===== src/rtl/riscv_pkg.sv =====
// ============================================================================
// Module : riscv_pkg
// Brief  : Shared encodings for the multi-cycle RV32I-subset datapath:
//          opcodes, FSM states, ALUOp / ALU function codes, reset vector
//          default and the instruction legality check.
// Rev    : 1.0  initial release
// ============================================================================
`default_nettype none

package riscv_pkg;

  localparam logic [31:0] RESET_PC_DEFAULT = 32'h0000_0000;

  localparam logic [6:0] OP_RTYPE  = 7'b0110011;
  localparam logic [6:0] OP_ITYPE  = 7'b0010011;
  localparam logic [6:0] OP_LOAD   = 7'b0000011;
  localparam logic [6:0] OP_STORE  = 7'b0100011;
  localparam logic [6:0] OP_BRANCH = 7'b1100011;

  typedef enum logic [2:0] {
    ST_FETCH  = 3'd0,
    ST_DECODE = 3'd1,
    ST_EXEC   = 3'd2,
    ST_MEM    = 3'd3,
    ST_WB     = 3'd4,
    ST_TRAP   = 3'd5
  } state_t;

  typedef enum logic [1:0] {
    ALUOP_ADD   = 2'b00,
    ALUOP_SUB   = 2'b01,
    ALUOP_FUNCT = 2'b10
  } aluop_t;

  typedef enum logic [3:0] {
    ALU_ADD  = 4'd0,
    ALU_SUB  = 4'd1,
    ALU_SLL  = 4'd2,
    ALU_SLT  = 4'd3,
    ALU_SLTU = 4'd4,
    ALU_XOR  = 4'd5,
    ALU_SRL  = 4'd6,
    ALU_SRA  = 4'd7,
    ALU_OR   = 4'd8,
    ALU_AND  = 4'd9
  } alu_fn_t;

  // Only the supported subset is legal; funct7 is checked where it selects an op.
  function automatic logic is_legal(input logic [31:0] ir);
    logic [6:0] f7;
    logic [2:0] f3;
    logic       legal;
    f7    = ir[31:25];
    f3    = ir[14:12];
    legal = 1'b0;
    case (ir[6:0])
      OP_RTYPE:  legal = (f7 == 7'h00) ||
                         ((f7 == 7'h20) && ((f3 == 3'b000) || (f3 == 3'b101)));
      OP_ITYPE: begin
        if (f3 == 3'b001)      legal = (f7 == 7'h00);
        else if (f3 == 3'b101) legal = (f7 == 7'h00) || (f7 == 7'h20);
        else                   legal = 1'b1;
      end
      OP_LOAD:   legal = (f3 == 3'b010);
      OP_STORE:  legal = (f3 == 3'b010);
      OP_BRANCH: legal = (f3 == 3'b000);
      default:   legal = 1'b0;
    endcase
    return legal;
  endfunction

endpackage

`default_nettype wire


===== src/rtl/alu.sv =====
// ============================================================================
// Module : alu
// Brief  : Integer ALU for the RV32I register/immediate operations.
// Rev    : 1.0  initial release
// ============================================================================
`default_nettype none

module alu
  import riscv_pkg::*;
#(
  parameter int WORD_SIZE = 32
) (
  input  alu_fn_t              i_fn,
  input  logic [WORD_SIZE-1:0] i_a,
  input  logic [WORD_SIZE-1:0] i_b,
  output logic [WORD_SIZE-1:0] o_result,
  output logic                 o_zero
);

  localparam int SHW = $clog2(WORD_SIZE);

  logic [SHW-1:0] w_shamt;
  assign w_shamt = i_b[SHW-1:0];

  // Operation select.
  always_comb begin
    o_result = '0;
    case (i_fn)
      ALU_ADD:  o_result = i_a + i_b;
      ALU_SUB:  o_result = i_a - i_b;
      ALU_SLL:  o_result = i_a << w_shamt;
      ALU_SLT:  o_result = {{(WORD_SIZE-1){1'b0}}, ($signed(i_a) < $signed(i_b))};
      ALU_SLTU: o_result = {{(WORD_SIZE-1){1'b0}}, (i_a < i_b)};
      ALU_XOR:  o_result = i_a ^ i_b;
      ALU_SRL:  o_result = i_a >> w_shamt;
      ALU_SRA:  o_result = WORD_SIZE'($signed(i_a) >>> w_shamt);
      ALU_OR:   o_result = i_a | i_b;
      ALU_AND:  o_result = i_a & i_b;
      default:  o_result = '0;
    endcase
  end

  assign o_zero = (o_result == '0);

endmodule

`default_nettype wire


===== src/rtl/alu_control.sv =====
// ============================================================================
// Module : alu_control
// Brief  : Maps ALUOp plus funct3/funct7 to an ALU function code.
// Rev    : 1.0  initial release
// ============================================================================
`default_nettype none

module alu_control
  import riscv_pkg::*;
(
  input  aluop_t     i_alu_op,
  input  logic [2:0] i_funct3,
  input  logic       i_funct7b5,
  input  logic       i_is_rtype,
  output alu_fn_t    o_fn
);

  // Fixed add/sub for address and compare, otherwise funct-decoded.
  // funct7[5] means SUB only for R-type; ADDI uses that bit as immediate.
  always_comb begin
    o_fn = ALU_ADD;
    case (i_alu_op)
      ALUOP_ADD: o_fn = ALU_ADD;
      ALUOP_SUB: o_fn = ALU_SUB;
      default: begin
        case (i_funct3)
          3'b000:  o_fn = (i_is_rtype && i_funct7b5) ? ALU_SUB : ALU_ADD;
          3'b001:  o_fn = ALU_SLL;
          3'b010:  o_fn = ALU_SLT;
          3'b011:  o_fn = ALU_SLTU;
          3'b100:  o_fn = ALU_XOR;
          3'b101:  o_fn = i_funct7b5 ? ALU_SRA : ALU_SRL;
          3'b110:  o_fn = ALU_OR;
          default: o_fn = ALU_AND;
        endcase
      end
    endcase
  end

endmodule

`default_nettype wire


===== src/rtl/imm_generator.sv =====
// ============================================================================
// Module : imm_generator
// Brief  : Sign-extended immediate for I, S and B formats.
// Rev    : 1.0  initial release
// ============================================================================
`default_nettype none

module imm_generator
  import riscv_pkg::*;
#(
  parameter int WORD_SIZE = 32
) (
  input  logic [31:0]          i_ir,
  output logic [WORD_SIZE-1:0] o_imm
);

  // Immediate format chosen by opcode.
  always_comb begin
    o_imm = '0;
    case (i_ir[6:0])
      OP_ITYPE, OP_LOAD:
        o_imm = {{(WORD_SIZE-12){i_ir[31]}}, i_ir[31:20]};
      OP_STORE:
        o_imm = {{(WORD_SIZE-12){i_ir[31]}}, i_ir[31:25], i_ir[11:7]};
      OP_BRANCH:
        o_imm = {{(WORD_SIZE-13){i_ir[31]}}, i_ir[31], i_ir[7],
                 i_ir[30:25], i_ir[11:8], 1'b0};
      default:
        o_imm = '0;
    endcase
  end

endmodule

`default_nettype wire


===== src/rtl/mc_control.sv =====
// ============================================================================
// Module : mc_control
// Brief  : Instruction sequencer FSM (FETCH/DECODE/EXEC/MEM/WB/TRAP) for the
//          multi-cycle datapath: latch enables, ALU control, PC update,
//          memory requests, retire and halt.
// Rev    : 1.0  initial release
// ============================================================================
`default_nettype none

module mc_control
  import riscv_pkg::*;
(
  input  logic       i_clk,
  input  logic       i_rst_n,
  input  logic [6:0] i_opcode,
  input  logic       i_legal,
  input  logic       i_alu_zero,
  input  logic       i_pc_misaligned,
  input  logic       i_addr_misaligned,
  input  logic       i_imem_ack,
  input  logic       i_dmem_ack,
  output aluop_t     o_alu_op,
  output logic       o_alu_src_imm,
  output logic       o_ir_en,
  output logic       o_ab_en,
  output logic       o_aluout_en,
  output logic       o_mdr_en,
  output logic       o_pc_en,
  output logic       o_pc_branch,
  output logic       o_rf_we,
  output logic       o_wb_mem,
  output logic       o_imem_req,
  output logic       o_dmem_req,
  output logic       o_dmem_wen,
  output logic       o_retire,
  output logic       o_halt
);

  state_t r_state;
  state_t w_next;
  logic   r_started;

  // State register; r_started holds off the first fetch until the first
  // clock after reset release so requests are low throughout reset.
  always_ff @(posedge i_clk or negedge i_rst_n) begin
    if (!i_rst_n) begin
      r_state   <= ST_FETCH;
      r_started <= 1'b0;
    end else begin
      r_state   <= w_next;
      r_started <= 1'b1;
    end
  end

  // Next-state and control outputs.
  always_comb begin
    w_next        = r_state;
    o_alu_op      = ALUOP_ADD;
    o_alu_src_imm = 1'b0;
    o_ir_en       = 1'b0;
    o_ab_en       = 1'b0;
    o_aluout_en   = 1'b0;
    o_mdr_en      = 1'b0;
    o_pc_en       = 1'b0;
    o_pc_branch   = 1'b0;
    o_rf_we       = 1'b0;
    o_wb_mem      = 1'b0;
    o_imem_req    = 1'b0;
    o_dmem_req    = 1'b0;
    o_dmem_wen    = 1'b0;
    o_retire      = 1'b0;
    o_halt        = 1'b0;
    case (r_state)
      ST_FETCH: begin
        if (r_started) begin
          if (i_pc_misaligned) begin
            w_next = ST_TRAP;
          end else begin
            o_imem_req = 1'b1;
            if (i_imem_ack) begin
              o_ir_en = 1'b1;
              w_next  = ST_DECODE;
            end
          end
        end
      end
      ST_DECODE: begin
        o_ab_en = 1'b1;
        w_next  = i_legal ? ST_EXEC : ST_TRAP;
      end
      ST_EXEC: begin
        o_aluout_en = 1'b1;
        case (i_opcode)
          OP_RTYPE: begin
            o_alu_op = ALUOP_FUNCT;
            w_next   = ST_WB;
          end
          OP_ITYPE: begin
            o_alu_op      = ALUOP_FUNCT;
            o_alu_src_imm = 1'b1;
            w_next        = ST_WB;
          end
          OP_LOAD, OP_STORE: begin
            o_alu_src_imm = 1'b1;
            w_next        = ST_MEM;
          end
          OP_BRANCH: begin
            o_alu_op    = ALUOP_SUB;
            o_pc_en     = 1'b1;
            o_pc_branch = i_alu_zero;
            o_retire    = 1'b1;
            w_next      = ST_FETCH;
          end
          default: w_next = ST_TRAP;
        endcase
      end
      ST_MEM: begin
        if (i_addr_misaligned) begin
          w_next = ST_TRAP;
        end else begin
          o_dmem_req = 1'b1;
          o_dmem_wen = (i_opcode == OP_STORE);
          if (i_dmem_ack) begin
            if (i_opcode == OP_STORE) begin
              o_pc_en  = 1'b1;
              o_retire = 1'b1;
              w_next   = ST_FETCH;
            end else begin
              o_mdr_en = 1'b1;
              w_next   = ST_WB;
            end
          end
        end
      end
      ST_WB: begin
        o_rf_we  = 1'b1;
        o_wb_mem = (i_opcode == OP_LOAD);
        o_pc_en  = 1'b1;
        o_retire = 1'b1;
        w_next   = ST_FETCH;
      end
      ST_TRAP: begin
        o_halt = 1'b1;
      end
      default: w_next = ST_TRAP;
    endcase
  end

endmodule

`default_nettype wire


===== src/rtl/register_file.sv =====
// ============================================================================
// Module : register_file
// Brief  : 32-entry register file, two asynchronous read ports, one write
//          port; x0 reads as zero and ignores writes.
// Rev    : 1.0  initial release
// ============================================================================
`default_nettype none

module register_file #(
  parameter int WORD_SIZE = 32
) (
  input  logic                 i_clk,
  input  logic                 i_rst_n,
  input  logic                 i_we,
  input  logic [4:0]           i_waddr,
  input  logic [WORD_SIZE-1:0] i_wdata,
  input  logic [4:0]           i_raddr1,
  input  logic [4:0]           i_raddr2,
  output logic [WORD_SIZE-1:0] o_rdata1,
  output logic [WORD_SIZE-1:0] o_rdata2
);

  logic [WORD_SIZE-1:0] r_regs [0:31];

  // Register storage; clears on reset, x0 is never written.
  always_ff @(posedge i_clk or negedge i_rst_n) begin
    if (!i_rst_n) begin
      for (int i = 0; i < 32; i++) r_regs[i] <= '0;
    end else if (i_we && (i_waddr != 5'd0)) begin
      r_regs[i_waddr] <= i_wdata;
    end
  end

  assign o_rdata1 = (i_raddr1 == 5'd0) ? '0 : r_regs[i_raddr1];
  assign o_rdata2 = (i_raddr2 == 5'd0) ? '0 : r_regs[i_raddr2];

endmodule

`default_nettype wire


===== src/rtl/multicycle_datapath.sv =====
// ============================================================================
// Module : multicycle_datapath
// Brief  : Multi-cycle RV32I-subset datapath with handshaked instruction and
//          data memory ports. Holds PC/IR/A/B/IMM/ALUOUT/MDR; sequencing is in
//          mc_control. Define PERF_CNT_EN to add 64-bit cycle and
//          retired-instruction counters (o_cycle_cnt, o_instret_cnt).
// Rev    : 1.0  initial release
// ============================================================================
`default_nettype none

module multicycle_datapath
  import riscv_pkg::*;
#(
  parameter int                   WORD_SIZE = 32,
  parameter logic [WORD_SIZE-1:0] RESET_PC  = WORD_SIZE'(RESET_PC_DEFAULT)
) (
  input  logic                 i_clk,
  input  logic                 i_rst_n,
  output logic                 o_imem_req,
  output logic [WORD_SIZE-1:0] o_imem_addr,
  input  logic [31:0]          i_imem_rdata,
  input  logic                 i_imem_ack,
  output logic                 o_dmem_req,
  output logic                 o_dmem_wen,
  output logic [WORD_SIZE-1:0] o_dmem_addr,
  output logic [WORD_SIZE-1:0] o_dmem_wdata,
  input  logic [WORD_SIZE-1:0] i_dmem_rdata,
  input  logic                 i_dmem_ack,
  output logic                 o_retire,
  output logic                 o_halt,
  output logic [WORD_SIZE-1:0] o_pc
`ifdef PERF_CNT_EN
  ,
  output logic [63:0]          o_cycle_cnt,
  output logic [63:0]          o_instret_cnt
`endif
);

  logic [WORD_SIZE-1:0] r_pc, r_a, r_b, r_imm, r_aluout, r_mdr;
  logic [31:0]          r_ir;

  logic [WORD_SIZE-1:0] w_rs1_data, w_rs2_data, w_imm, w_alu_b, w_alu_result;
  logic [WORD_SIZE-1:0] w_wb_data, w_pc_plus4, w_pc_target;
  logic                 w_alu_zero;
  aluop_t               w_alu_op;
  alu_fn_t              w_alu_fn;
  logic w_alu_src_imm, w_ir_en, w_ab_en, w_aluout_en, w_mdr_en;
  logic w_pc_en, w_pc_branch, w_rf_we, w_wb_mem;

  mc_control u_control (
    .i_clk             (i_clk),
    .i_rst_n           (i_rst_n),
    .i_opcode          (r_ir[6:0]),
    .i_legal           (is_legal(r_ir)),
    .i_alu_zero        (w_alu_zero),
    .i_pc_misaligned   (r_pc[1:0] != 2'b00),
    .i_addr_misaligned (r_aluout[1:0] != 2'b00),
    .i_imem_ack        (i_imem_ack),
    .i_dmem_ack        (i_dmem_ack),
    .o_alu_op          (w_alu_op),
    .o_alu_src_imm     (w_alu_src_imm),
    .o_ir_en           (w_ir_en),
    .o_ab_en           (w_ab_en),
    .o_aluout_en       (w_aluout_en),
    .o_mdr_en          (w_mdr_en),
    .o_pc_en           (w_pc_en),
    .o_pc_branch       (w_pc_branch),
    .o_rf_we           (w_rf_we),
    .o_wb_mem          (w_wb_mem),
    .o_imem_req        (o_imem_req),
    .o_dmem_req        (o_dmem_req),
    .o_dmem_wen        (o_dmem_wen),
    .o_retire          (o_retire),
    .o_halt            (o_halt)
  );

  register_file #(.WORD_SIZE(WORD_SIZE)) u_regfile (
    .i_clk    (i_clk),
    .i_rst_n  (i_rst_n),
    .i_we     (w_rf_we),
    .i_waddr  (r_ir[11:7]),
    .i_wdata  (w_wb_data),
    .i_raddr1 (r_ir[19:15]),
    .i_raddr2 (r_ir[24:20]),
    .o_rdata1 (w_rs1_data),
    .o_rdata2 (w_rs2_data)
  );

  imm_generator #(.WORD_SIZE(WORD_SIZE)) u_immgen (
    .i_ir  (r_ir),
    .o_imm (w_imm)
  );

  alu_control u_alu_ctrl (
    .i_alu_op   (w_alu_op),
    .i_funct3   (r_ir[14:12]),
    .i_funct7b5 (r_ir[30]),
    .i_is_rtype (r_ir[5]),
    .o_fn       (w_alu_fn)
  );

  alu #(.WORD_SIZE(WORD_SIZE)) u_alu (
    .i_fn     (w_alu_fn),
    .i_a      (r_a),
    .i_b      (w_alu_b),
    .o_result (w_alu_result),
    .o_zero   (w_alu_zero)
  );

  assign w_alu_b     = w_alu_src_imm ? r_imm : r_b;
  assign w_wb_data   = w_wb_mem ? r_mdr : r_aluout;
  assign w_pc_plus4  = r_pc + WORD_SIZE'(4);
  assign w_pc_target = r_pc + r_imm;

  // Architectural latches; each loads only in the state that enables it,
  // so address/data presented to memory stay stable across wait cycles.
  always_ff @(posedge i_clk or negedge i_rst_n) begin
    if (!i_rst_n) begin
      r_pc     <= RESET_PC;
      r_ir     <= '0;
      r_a      <= '0;
      r_b      <= '0;
      r_imm    <= '0;
      r_aluout <= '0;
      r_mdr    <= '0;
    end else begin
      if (w_ir_en)     r_ir     <= i_imem_rdata;
      if (w_ab_en) begin
        r_a   <= w_rs1_data;
        r_b   <= w_rs2_data;
        r_imm <= w_imm;
      end
      if (w_aluout_en) r_aluout <= w_alu_result;
      if (w_mdr_en)    r_mdr    <= i_dmem_rdata;
      if (w_pc_en)     r_pc     <= w_pc_branch ? w_pc_target : w_pc_plus4;
    end
  end

  assign o_imem_addr  = r_pc;
  assign o_dmem_addr  = r_aluout;
  assign o_dmem_wdata = r_b;
  assign o_pc         = r_pc;

`ifdef PERF_CNT_EN
  logic [63:0] r_cycle_cnt, r_instret_cnt;

  // Cycle counter stops in TRAP; instret follows the retire pulse.
  always_ff @(posedge i_clk or negedge i_rst_n) begin
    if (!i_rst_n) begin
      r_cycle_cnt   <= '0;
      r_instret_cnt <= '0;
    end else begin
      if (!o_halt)  r_cycle_cnt   <= r_cycle_cnt + 64'd1;
      if (o_retire) r_instret_cnt <= r_instret_cnt + 64'd1;
    end
  end

  assign o_cycle_cnt   = r_cycle_cnt;
  assign o_instret_cnt = r_instret_cnt;
`endif

endmodule

`default_nettype wire


===== config.mk =====
export PLATFORM = asap7
export DESIGN_NAME = multicycle_datapath
export DESIGN_NICKNAME = d
export VERILOG_FILES = /design/src/rtl/riscv_pkg.sv /design/src/rtl/alu.sv /design/src/rtl/alu_control.sv /design/src/rtl/imm_generator.sv /design/src/rtl/mc_control.sv /design/src/rtl/register_file.sv /design/src/rtl/multicycle_datapath.sv
export SDC_FILE = /design/constraint.sdc
export NUM_CORES = 2
export LEC_CHECK = 0
export BUFFER_PORTS_ARGS = -buffer_cell BUFx4_ASAP7_75t_R
export CAP_MARGIN = 25
export CORE_MARGIN = 1.2
export CORE_UTILIZATION = 30
export CORNER = BC
export DETAILED_ROUTE_END_ITERATION = 10
export PLACE_DENSITY = 0.57
export SYNTH_ARGS = -nofsm -noshare
export SYNTH_HDL_FRONTEND = slang
export SYNTH_SLANG_ARGS = --single-unit

===== constraint.sdc =====
# times in ps, capacitances in fF
create_clock -name i_clk -period 1405 [get_ports i_clk]
set_input_delay 281 -clock i_clk [delete_from_list [all_inputs] [get_ports i_clk]]
set_output_delay 281 -clock i_clk [all_outputs]
set_load 2 [all_outputs]

==> impl_results.md <==
* Violated checks: max-slew violations
* CTS tree: built
* Vias at 106000
* Final hold vios at 0
* Core box area at 4280 um2
* Reg2reg end: o_imem_addr[7]$_DFFE_PN0P_
* Syn avg cell area at 0.126 um2
* Initial Util at 30.2%
* Final setup fails at 0
* Io pins at 201
* Top post-synthesis cells by area: DFFASRHQNx1 (35%), AO21x1 (16%), NOR2x1 (8.2%)
* Worst Hold Class: flop to flop
* Sum Neg Setup Slack at 0 ps
* CTS max path bufs at 3
* Port buffer count at 200
* Final worst slack at 428 ps
* R2r setup slk at 428 ps
* CP Max Fanout at 53
* Setup bufs post-CTS at 0
* Via density at 9.21
* Cts bufs inserted at 69
* RR Startpoint: u_control.r_state[1]$_DFFE_PN0P_
* Worst-case reg-to-reg path depth at 20
* Clk root buf: BUFx16f
* Die Span Y at 68.0 um
* Gr usage total at 11.1%
* Top_reg_cell synth: DFFASRHQNx1
* DRT Wirelength at 45.1 mm
* Worst path arrival time at 1051 ps
* RePlAce Congestion at 0.662
* Largest net degree at the start of global routing at 124
* Share of Yosys cell area claimed by the top area cell type at 35.2%
* Remaining antenna violation count at 0
* Area growth syn-to-layout at 5.60%
* Die Width at 68.0 um
* Placed cell area at 1320 um2
* Initial DRC count at 3308
* Post-CTS Hold Fix Bufs at 0
* Hold Path Depth at 1
* Max cap viols at 0
* Die area at 4630 um2
* Max IR drop VDD at 2060 uV
* Tcrit/Tclk final at 69.6%
* Async S/R FF share, synth at 100%
* Synth warn at 1
* DRC at 0
* Setup CP Type: flop to flop
* #FFs+latches synth at 1201
* Slew @ Worst Pin at 331 ps
* Ant diodes at 0
* Avg WL per Cell at 3.90 um
* Leak at 756 nW
* Max Slew Vio Count at 32
* Pwr dens at 4940 nW/um2
* Worst Skew at 13.8 ps
* Placement Rows at 242
* Unrepaired setup endpoints after global routing: no
* Post-cts sizing count at 0
* Post-synthesis sequential area ratio at 35.2%
* Final Util at 31.9%
* Design area at 1370 um2
* Worst EP required at 1479 ps
* Tmin final at 977 ps
* Yosys cell types at 54
* Cell Area, Synth at 1290 um2
* DPL Wire Length at 28.2 mm
* Fraction of layout cells with a size suffix above 1 at 23.8%
* Synth area leader: DFFASRHQNx1
* Hold wc startpoint: r_ir[29]$_DFFE_PN0P_
* Sink Count at 1201
* Final Net Count at 10900
* Mapped Cells at 10200
* H-tree Lvls at 3
* Status: complete, but fails checks
* Worst Setup Slack post-DPL at 474 ps
* GRT overflow at 0
* CP startpoint kind: flop
* Clock Pin Slew Worst Setup and Hold Paths at 14 ps
* Fmax at 1020 MHz
* Clock latency on the worst-skew pair at 90 ps
* Vias in the first global route at 86200
* Layout fillers at 19900
* Worst Hold End: r_imm[9]$_DFFE_PN0P_
* Drt first pass iters at 7
* Critical path capture point type: flop
* Slew margin rel. at -3.50%
* First-pass GRT wire length at 61.6 mm
[cell type report]
class                           count  area [um2]  area share, %
Inverter                          403        17.9           1.31
Sequential cell                  1201         455           33.4
Tie cell                         1202        52.6           3.85
Tap cell                          728        21.2           1.56
Timing Repair Buffer              336        37.6           2.75
Clock buffer                      101        35.5           2.60
Clock inverter                     24        3.62          0.265
Multi-Input combinational cell   7565         742           54.3
[cells in the final DEF, fill, tap and decap left out, types with 19 or more instances in the layout]
cell            n
AO21x1       2377
TIEHIx1      1202
DFFASRHQNx1  1201
NOR2x1       1194
OA211x2       804
AND2x2        590
NAND2x1       549
INVx1         394
OR3x1         357
OA21x2        241
OR2x2         220
BUFx4         199
AOI21x1       133
AND3x1        120
OAI21x1       116
AND4x1         91
BUFx3          89
OR4x1          87
OAI22x1        82
AO32x1         77
AO221x1        71
BUFx24         70
XNOR2x2        66
MAJx2          56
AO22x1         48
BUFx6f         34
NAND3x1        27
OR5x1          22
AND5x1         22
AOI22x1        21
AOI221x1       20
AO211x2        19
AOI211x1       19
OA22x2         19
[stage by stage]
stage,std cells,hold slack [ps],power [mW]
final,11600,40.1,6.75
after detailed placement,11400,42.9,5.37
after floorplan,11400,38.0,4.70
after global placement,11400,42.8,5.37
after CTS,11600,36.5,6.64
after global routing,11600,42.5,6.89
[kinds of logic after synthesis]
family / Yosys count / share of synthesized area [%]
XOR/XNOR: 81 / 1.02
AND/OR/NAND/NOR: 3326 / 23.1
AO/OA/AOI/OAI: 4098 / 32.5
buffers and inverters: 1473 / 7.51
flip-flops: 1201 / 35.2
other: 1 / 0.00338
adder cells (fa/ha/maj): 60 / 0.632
[cells in the mapped netlist, drive strengths merged, types with 20 or more instances]
library cell	n
AO21	2381
NOR2	1206
DFFASRHQN	1201
BUF	1070
OA211	804
AND2	591
NAND2	552
INV	403
OR3	359
OA21	241
OR2	220
AOI21	133
AND3	128
OAI21	116
AND4	98
OR4	87
OAI22	82
AO32	77
XNOR2	76
AO221	71
MAJ	56
AO22	48
NAND3	27
AND5	25
OR5	22
AOI22	21
AOI221	20
[per-layer routing]
metal	global-route usage, %	vias to the layer above	routed length (um)
M2	25.7	60900	15900
M4	4.14	797	6440
M3	22.5	9028	21600
M5	1.68	35	1050
M1	-	35800	-
M7	0.0437	-	20
M6	0.00264	6	30
[flip-flops by register name, indices dropped and copies added (netlist names)]
signal,flops
r_mdr,32
o_dmem_addr,32
r_a,32
o_imem_addr,32
u_control.r_started,1
o_dmem_wdata,32
u_regfile.r_regs,992
r_ir,32
u_control.r_state,3
r_imm,13
[critical path, cell delays in order (launching register included)]
cell         delay, ps
DFFASRHQNx1         64
INVx1               80
AND5x2              99
AO21x1              51
NAND2x1             17
INVx2               58
FAx1                62
OA211x2             51
OR3x1               20
AO32x1              31
OR3x1               35
NAND2x1             29
OA21x2              23
AND4x1              27
AND5x1              32
AND5x1              32
AND5x1              30
AND5x1              81
AOI211x1            37
OA21x2              23
XNOR2x2             20
[power by group]
| group | internal [mW] | switching [mW] |
|---|---|---|
| Sequential | 0.987 | 0.213 |
| Combinational | 1.95 | 2.32 |
| Clock | 0.766 | 0.512 |
[worst max-delay path by stage]
| stage | end | cells after the start | startpoint |
|---|---|---|---|
| 6_report | o_imem_addr[7]$_DFFE_PN0P_ | 20 | u_control.r_state[1]$_DFFE_PN0P_ |
| 5_1_grt | o_imem_addr[7]$_DFFE_PN0P_ | 20 | u_control.r_state[1]$_DFFE_PN0P_ |
| 2_1_floorplan | o_retire | 4 | i_dmem_ack |
| 4_1_cts | o_imem_addr[7]$_DFFE_PN0P_ | 20 | u_control.r_state[1]$_DFFE_PN0P_ |
| 3_3_place_gp | o_imem_addr[7]$_DFFE_PN0P_ | 20 | u_control.r_state[1]$_DFFE_PN0P_ |
| 3_5_place_dp | o_imem_addr[7]$_DFFE_PN0P_ | 20 | u_control.r_state[1]$_DFFE_PN0P_ |
No activity file was read; power rests on OpenSTA's default activity.
